**src/rtl/traffic_pkg.sv**
```systemverilog
// Shared phase encoding, lamp constants and phase sequencing helpers for traffic_signal.
// Optional macro TRAFFIC_PED_PHASE_EN enables the pedestrian all-red phase S8.
package traffic_pkg;

  typedef enum logic [3:0] {
    S0 = 4'd0,
    S1 = 4'd1,
    S2 = 4'd2,
    S3 = 4'd3,
    S4 = 4'd4,
    S5 = 4'd5,
    S6 = 4'd6,
    S7 = 4'd7,
    S8 = 4'd8
  } phase_t;

  localparam logic [2:0] RED    = 3'b100;
  localparam logic [2:0] YELLOW = 3'b010;
  localparam logic [2:0] GREEN  = 3'b001;

  function automatic phase_t next_phase(input phase_t p);
    case (p)
      S0:      return S1;
      S1:      return S2;
      S2:      return S3;
      S3:      return S4;
      S4:      return S5;
      S5:      return S6;
      S6:      return S7;
`ifdef TRAFFIC_PED_PHASE_EN
      S7:      return S8;
`else
      S7:      return S0;
`endif
      default: return S0;
    endcase
  endfunction

  // S8 is unreachable without the pedestrian phase; the top treats it as illegal.
  function automatic logic [5:0] phase_duration(input phase_t p,
                                                input int unsigned t_main,
                                                input int unsigned t_left,
                                                input int unsigned t_yel,
                                                input int unsigned t_ped);
    case (p)
      S0, S4:         return 6'(t_main);
      S2, S6:         return 6'(t_left);
      S1, S3, S5, S7: return 6'(t_yel);
      S8:             return 6'(t_ped);
      default:        return 6'd1;
    endcase
  endfunction

endpackage

```
**src/rtl/traffic_signal_phase_timer.sv**
```systemverilog
// 5-bit phase timer: counts elapsed cycles, clears on terminal count or abort.
module phase_timer (
  input  logic       clk,
  input  logic       rst_n,
  input  logic [4:0] last,
  input  logic       abort,
  output logic [4:0] count,
  output logic       phase_done
);

  assign phase_done = abort | (count == last);

  always_ff @(posedge clk or negedge rst_n) begin
    if (!rst_n) begin
      count <= '0;
    end else if (phase_done) begin
      count <= '0;
    end else begin
      count <= count + 5'd1;
    end
  end

endmodule

```
**src/rtl/traffic_signal.sv**
```systemverilog
// Fixed-time four-way crossroad controller (Moore FSM plus phase timer).
// Optional macro TRAFFIC_PED_PHASE_EN adds the pedestrian all-red phase.
module traffic_signal
  import traffic_pkg::*;
#(
  parameter int unsigned T_MAIN = 7,
  parameter int unsigned T_LEFT = 5,
  parameter int unsigned T_YEL  = 2,
  parameter int unsigned T_PED  = 5
) (
  input  logic       clk,
  input  logic       reset,
  output logic [4:0] count,
  output logic [2:0] signal_M1,
  output logic [2:0] signal_M2,
  output logic [2:0] signal_M3,
  output logic [2:0] signal_M4,
  output logic [2:0] signal_L1,
  output logic [2:0] signal_L2,
  output logic [2:0] signal_L3,
  output logic [2:0] signal_L4,
  output logic       signal_pedestrian
);

  phase_t     state_q;
  phase_t     state_d;
  logic [5:0] dur;
  logic [4:0] last;
  logic       illegal;
  logic       phase_done;

`ifdef TRAFFIC_PED_PHASE_EN
  assign illegal = (state_q > S8);
`else
  assign illegal = (state_q > S7);
`endif

  assign dur  = phase_duration(state_q, T_MAIN, T_LEFT, T_YEL, T_PED);
  assign last = 5'(dur - 6'd1);

  // Illegal encodings abort so the next edge lands in S0 with count cleared.
  phase_timer u_timer (
    .clk        (clk),
    .rst_n      (reset),
    .last       (last),
    .abort      (illegal),
    .count      (count),
    .phase_done (phase_done)
  );

  always_ff @(posedge clk or negedge reset) begin
    if (!reset) begin
      state_q <= S0;
    end else begin
      state_q <= state_d;
    end
  end

  always_comb begin
    state_d = state_q;
    if (phase_done) begin
      state_d = illegal ? S0 : next_phase(state_q);
    end
  end

  always_comb begin
    signal_M1         = RED;
    signal_M2         = RED;
    signal_M3         = RED;
    signal_M4         = RED;
    signal_L1         = RED;
    signal_L2         = RED;
    signal_L3         = RED;
    signal_L4         = RED;
    signal_pedestrian = 1'b0;
    case (state_q)
      S0: begin signal_M1 = GREEN;  signal_M2 = GREEN;  end
      S1: begin signal_M1 = YELLOW; signal_M2 = YELLOW; end
      S2: begin signal_L1 = GREEN;  signal_L2 = GREEN;  end
      S3: begin signal_L1 = YELLOW; signal_L2 = YELLOW; end
      S4: begin signal_M3 = GREEN;  signal_M4 = GREEN;  end
      S5: begin signal_M3 = YELLOW; signal_M4 = YELLOW; end
      S6: begin signal_L3 = GREEN;  signal_L4 = GREEN;  end
      S7: begin signal_L3 = YELLOW; signal_L4 = YELLOW; end
`ifdef TRAFFIC_PED_PHASE_EN
      S8: signal_pedestrian = 1'b1;
`endif
      default: ;
    endcase
  end

endmodule

```
**config.mk**
```make
export PLATFORM = asap7
export DESIGN_NAME = traffic_signal
export DESIGN_NICKNAME = d
export VERILOG_FILES = /design/src/rtl/traffic_pkg.sv /design/src/rtl/traffic_signal_phase_timer.sv /design/src/rtl/traffic_signal.sv
export SDC_FILE = /design/constraint.sdc
export NUM_CORES = 1
export LEC_CHECK = 0
export ABC_AREA = 1
export BUFFER_PORTS_ARGS = -buffer_cell BUFx3_ASAP7_75t_R
export CORE_ASPECT_RATIO = 0.75
export CORE_UTILIZATION = 49
export CORNER = TC
export DETAILED_ROUTE_END_ITERATION = 10
export PLACE_DENSITY = 0.79
export RECOVER_POWER = 50
export SETUP_SLACK_MARGIN = 40.0
export SYNTH_ARGS = -nofsm -noshare
export SYNTH_HDL_FRONTEND = slang
export SYNTH_SLANG_ARGS = --single-unit
```
**constraint.sdc**
```tcl
# times in ps, capacitances in fF
create_clock -name clk -period 240 [get_ports clk]
set_input_delay 36 -clock clk [delete_from_list [all_inputs] [get_ports clk]]
set_output_delay 36 -clock clk [all_outputs]
set_load 1 [all_outputs]
```
==> results of run 1 <==
[per-stage QoR]
| step | power (mW) | instances | instance area (um^2) | utilization | setup slack [ps] |
|---|---|---|---|---|---|
| after global placement | 0.0276 | 133 | 13.4 | 0.658 | 29.6 |
| after CTS | 0.0528 | 150 | 15.2 | 0.745 | 11.5 |
| after floorplan | 0.0268 | 88 | 11.4 | - | 38.4 |
| after global routing | 0.0542 | 153 | 15.7 | 0.771 | 4.24 |
| after detailed placement | 0.0276 | 133 | 13.4 | 0.658 | 25.7 |
| final | 0.0521 | 153 | 15.7 | 0.771 | 11.3 |
[logic make-up (layout without fill, tap and decap cells)]
family	count (synthesis)	after routing
other cells	2	9
simple gates	31	31
xor+xnor	4	4
compound gates	10	10
buf+inv	26	63
flops	8	8
[worst register-to-register path, delay by kind of cell (launching register included)]
family	cells	stage delay [ps]
AO/OA/AOI/OAI	2	52
buffers and inverters	1	32
flip-flops	1	69
AND/OR/NAND/NOR	3	46
[layout make-up]
type,instances,share of cell area
inverter,10,0.0481
clock buffer,3,0.0139
tie,9,0.0250
tap,28,0.0519
sequential,8,0.193
multi-input combinational,45,0.379
timing repair buffer,50,0.290
[sequential cells by signal, indices dropped and copies added (netlist names)]
register	flops
state_q	3
u_timer.count	5
[power breakdown]
| part | internal (mW) | switching (mW) |
|---|---|---|
| Combinational | 0.000434 | 0.00186 |
| Sequential | 0.0250 | 0 |
| Clock | 0.0127 | 0.0121 |
| Total | 0.0382 | 0.0139 |
[synth_stat cells, drive strengths merged]
library cell | count | area, um^2
AOI21 | 2 | 0.233
NAND3 | 5 | 0.933
TIELO | 1 | 0.0437
OAI21 | 5 | 0.583
INV | 10 | 0.685
OR2 | 1 | 0.0875
BUF | 16 | 1.74
AND3 | 1 | 0.0875
AND2 | 4 | 0.350
XOR2 | 4 | 0.642
OA21 | 1 | 0.102
DFFASRHQN | 8 | 3.03
NAND2 | 9 | 1.08
NOR2 | 11 | 0.962
AOI211 | 2 | 0.350
TIEHI | 1 | 0.0437
[path summary, 6_finish.rpt]
check / endpoint / cells after the start
setup / recovery: signal_L3[1] / 4
hold / removal: state_q[2]$_DFFE_PN0P_ / 2
setup reg to reg: state_q[2]$_DFFE_PN0P_ / 6
hold reg to reg: u_timer.count[4]$_DFF_PN0_ / 2
max in group asynchronous: state_q[0]$_DFFE_PN0P_ / 2
min in group clk: u_timer.count[4]$_DFF_PN0_ / 2
[repair_timing]
action / in CTS / in global routing
hold buffers: 1 / 0
setup buffers: 13 / 3
pin swaps: 5 / 8
hold endpoints to repair: 8 / 0
gates resized for setup: 9 / 7
setup endpoints to repair: 31 / 31
[metal layers]
layer	GRT usage	routed length, um	vias to the layer above
M1	-	-	309
M2	0.108	71	394
M3	0.124	116	41
M4	0.0318	13	28
M5	0.0336	20	0
M6	0	0	0
M7	0	0	-
==> results.toml, run 1 <==
[drt]
drtAntennaViolNets = 0
drtPass1Iterations = 2
viasPerCell = 5.05
wl_um = 222
post_drt_wl_per_cell_um = 1.45
drc = 0
drt_iter0_drc = 6
via_count = 772

[sta]
min_period_ps = 229
worst_pin_slew_ps = 54.6
clock.fmax_mhz = 4370
skew_ps = 1.70
finalHoldViolCount = 0
fin_crit_sh = 0.953
slew_headroom = 0.829
slew_viol_final = 0
rsz0062_at_grt = "true"
setup_violations = 0
whs_ps = 10.8
tns_ps = 0

[synthesis]
synth.avg_cell_area_um2 = 0.135
synth.cell_area_um2 = 11.0
synth_seq_cells = 8
synth_comb_area_leader = "simple AND/OR/NAND/NOR gates"
ys_seq_area_frac = 0.277
synth_cell_types = 23
synthXorXnorAreaFrac = 0.0586
synth_compound_area_frac = 0.116
yosys.area_share.simple = 0.320
yosys_warnings = 1
synth-adder-area-share = 0
syn_inst = 81

[pwr]
ir_worst_vdd_mv = 1.93
p_leak_nw = 20.6
powerDensity_nw_per_um2 = 3310

[final_layout]
seqCellArea_um2 = 3.03
num_antenna_cells = 0
nFillCells = 111
drive_above_1_share = 0.664
mostFrequentLayoutCell = "BUFx3"
syn_to_final_growth_pct = 43.8
final_nets = 129
multi_input_area_um2 = 5.96
mostFrequentLayoutCells = "BUFx3, NOR2x1, BUFx2"

[clock_network]
clk_transition_reported_paths_ps = 14
cts_tree = "built"
clockBufferDepth = 2
numCtsBuffers = 3
clock_latency_ps = 37
h-tree-depth = 1
cts-root-buf = "BUFx2"
cts_sinks = 8

[grt]
grt_use_total = 0.0604
grt_max_degree = 9
grt_remaining_overflow = 0
grt_pass1_wl_um = 344
grt_pass1_vias = 800

[floorplan]
die_y_um = 6.09
io_pins = 32
chipWidth_um = 7.46
fp-row-count = 14
coreArea_um2 = 20.4
start_util = 0.536
die-area_um2 = 45.4

[critical_path]
worstSetupPathType = "flip-flop to output port"
required_ps = 204
slowest_delay_ps = 69
cp_num_buf_inv = 2
crit_slowest_cell = "DFFASRHQNx1"
rrSetupSlack_ps = 24
crit_family = "flip-flops"
worstPathMaxFanout = 3
arrival_ps = 193
critPathLaunchType = "flip-flop"
crit_path_end_kind = "output port"
r2r-start = "state_q[0]$_DFFE_PN0P_"
worstPathCellList = "BUFx6f -> NOR2x1 -> AND2x2 -> BUFx3"
crit_start = "state_q[0]$_DFFE_PN0P_"

[placement]
gp_congestion = 0.464
dp_hpwl_um = 169
io_buffers = 30

[outcome]
outcome = "finished, final reports clean"

[min_path]
min_path_type = "primary input to asynchronous set/reset pin"

[run]
cap_violations = 0
No activity file was read; power rests on OpenSTA's default activity.
==> inputs of run 2 (changes only) <==
--- a/config.mk
+++ b/config.mk
@@ -5,10 +5,8 @@
 export SDC_FILE = /design/constraint.sdc
 export NUM_CORES = 1
 export LEC_CHECK = 0
-export ABC_AREA = 1
 export BUFFER_PORTS_ARGS = -buffer_cell BUFx3_ASAP7_75t_R
-export CORE_ASPECT_RATIO = 0.75
-export CORE_UTILIZATION = 49
+export CORE_UTILIZATION = 47
 export CORNER = TC
 export DETAILED_ROUTE_END_ITERATION = 10
 export PLACE_DENSITY = 0.79
==> run 2 against run 1 <==
- worst setup slack got worse by 6.4 ps
- power is 4.9% higher
- first-iteration DRC count up 33%
- via count is 18% higher
- combinational power is 3% higher
- clock power rose by 10%
- critical path depth down 1
- cell count is 3.9% higher
- critical path type unchanged
==> results.toml, run 2 <==
[clock_network]
h-tree-depth = 1
clk_transition_reported_paths_ps = 17
numCtsBuffers = 3
cts-root-buf = "BUFx2"
clock_latency_ps = 38
cts_sinks = 8
clockBufferDepth = 2
cts_tree = "built"

[grt]
grt_remaining_overflow = 0
grt_use_total = 0.0785
grt_pass1_wl_um = 393
grt_max_degree = 9
grt_pass1_vias = 820

[pwr]
total_power_mw = 0.0547
clkPwrFrac = 0.500
ir_worst_vdd_mv = 2.02
p_int_mw = 0.0382
power_switching_mw = 0.0164
power_frac_seq = 0.456
powerDensity_nw_per_um2 = 3600
pwr-share-comb = 0.044
p_sw_frac = 0.301
p_leak_nw = 21.9

[floorplan]
start_util = 0.518
die-area_um2 = 40.9
fp-row-count = 15
coreArea_um2 = 17.5
io_pins = 32
die_y_um = 6.39
chipWidth_um = 6.39

[sta]
rsz0062_at_grt = "true"
tns_ps = 0
slew_headroom = 0.821
finalHoldViolCount = 0
min_period_ps = 235
clock.fmax_mhz = 4250
setup_violations = 0
worst_pin_slew_ps = 57.4
skew_ps = 2.05
slew_viol_final = 0
fin_crit_sh = 0.979

[placement]
placed_area_um2 = 12.0
io_buffers = 30
gp_congestion = 0.482
dp_hpwl_um = 158

[synthesis]
synth.avg_cell_area_um2 = 0.119
yosys.cell_count.top_type = "BUFx2"
yosysTopAreaCell = "DFFASRHQNx1"
synth_top_cell_area_share = 0.334
synth.cell_area_um2 = 9.07
dominantRegCellSynth = "DFFASRHQNx1"
ys_seq_area_frac = 0.334
synth_cell_types = 23
yosys_warnings = 1
synth_seq_cells = 8
synthTopCellsByArea = "DFFASRHQNx1, BUFx2, XNOR2x2"
syn_inst = 76
synthTopCellsByCount = "BUFx2, DFFASRHQNx1, INVx1, AND3x1, NAND2x1"
async_flop_share = 1.00

[outcome]
outcome = "finished, final reports clean"

[critical_path]
critPathLaunchType = "flip-flop"
arrival_ps = 199
r2r-end = "u_timer.count[2]$_DFF_PN0_"
rrSetupSlack_ps = 7
ff2ff_path_depth = 6
required_ps = 204
crit_path_end_kind = "output port"
worstSetupPathType = "flip-flop to output port"
r2r-start = "state_q[0]$_DFFE_PN0P_"
worstPathMaxFanout = 5

[drt]
drc = 0
post_drt_wl_per_cell_um = 1.84
drtAntennaViolNets = 0
viasPerCell = 5.72
drtPass1Iterations = 4
via_count = 909
drt_iter0_drc = 8
wl_um = 293

[final_layout]
stdcell_area_um2 = 15.2
drive_above_1_share = 0.636
syn_to_final_growth_pct = 67.4
mostFrequentLayoutCells = "BUFx3, BUFx2, BUFx6f"
largest_register = "u_timer.count"
final_nets = 133
reg.largest.list = "u_timer.count x5, state_q x3"
mostFrequentLayoutCell = "BUFx3"
num_antenna_cells = 0
multi_input_area_um2 = 4.33
largest_reg_flops = 5
seqCellArea_um2 = 3.03
nFillCells = 81

[min_path]
min_path_type = "primary input to asynchronous set/reset pin"

[run]
cap_violations = 0
[run 2: cell count changes after synthesis, sizes merged, moves of 2 or more]
cell    change
AND4        +3
XNOR2       +6
AND2        -2
AOI211      -2
OR5         +2
NAND3       -5
NOR2        -8
OA21        +2
XOR2        -4
NAND2       -4
OR3         +4
BUF         +2
OAI21       -5
AND3        +4
[run 2: kinds of logic after synthesis]
kind of cell              after synthesis  synth area share
AOI/OAI and AO/OA                       7            0.0868
buffers and inverters                  28             0.207
DFF                                     8             0.334
xor gates and xnor gates                6             0.109
other                                   2           0.00965
and+or+nand+nor                        25             0.252
[run 2: area by class of cell]
cell class	count	area share
Timing Repair Buffer	61	0.381
Multi-Input combinational cell	38	0.285
Sequential cell	8	0.200
Tap cell	30	0.0576
Inverter	10	0.0355
Tie cell	9	0.0259
Clock buffer	3	0.0144
[run 2: power groups by stage]
stage | clock network (mW) | registers, mW | logic [mW]
after floorplan | 0 | 0.0256 | 0.00126
after global placement | 0 | 0.0256 | 0.00207
after detailed placement | 0 | 0.0256 | 0.00210
after CTS | 0.0274 | 0.0250 | 0.00238
after global routing | 0.0281 | 0.0249 | 0.00262
final | 0.0273 | 0.0250 | 0.00239
[run 2: per-stage QoR]
step | hold WS [ps] | utilization | worst slack (ps) | instances
after floorplan | 14.8 | - | 36.3 | 83
after global placement | 32.2 | 0.686 | 31.7 | 130
after detailed placement | 32.5 | 0.686 | 29.2 | 130
after CTS | 4.26 | 0.798 | 11.8 | 150
after global routing | 9.14 | 0.868 | 1.14 | 159
final | 9.36 | 0.868 | 4.93 | 159
[run 2: critical path, cell delays in order, from the launching register on]
cell and delay (ps):
DFFASRHQNx1 80, INVx2 26, AND3x1 33, BUFx3 22
[run 2: repair_timing]
action | CTS | global route
endpoints found under the setup margin | 34 | 33
gates resized for setup | 4 | 12
setup buffers | 16 | 9
hold endpoints to repair | 8 | 0
pin swaps | 3 | 2
hold buffers | 1 | 0
[run 2: metal layers]
layer / wire [um] / GRT usage
M3: 153 / 0.164
M5: 10 / 0.0334
M2: 97 / 0.158
M7: 0 / 0
M4: 31 / 0.0276
M6: 0 / 0
[run 2: worst max path at each step]
| stage | from | to | slack, ps | cells past startpoint |
|---|---|---|---|---|
| CTS | state_q[2]$_DFFE_PN0P_ | signal_M3[0] | 12 | 3 |
| global placement | u_timer.count[1]$_DFF_PN0_ | u_timer.count[2]$_DFF_PN0_ | 32 | 3 |
| detailed placement | u_timer.count[1]$_DFF_PN0_ | u_timer.count[2]$_DFF_PN0_ | 29 | 3 |
| floorplan | state_q[1]$_DFFE_PN0P_ | signal_L4[0] | 36 | 5 |
| global route | state_q[2]$_DFFE_PN0P_ | signal_M3[1] | 1 | 3 |
| finish | state_q[0]$_DFFE_PN0P_ | signal_L2[1] | 5 | 3 |
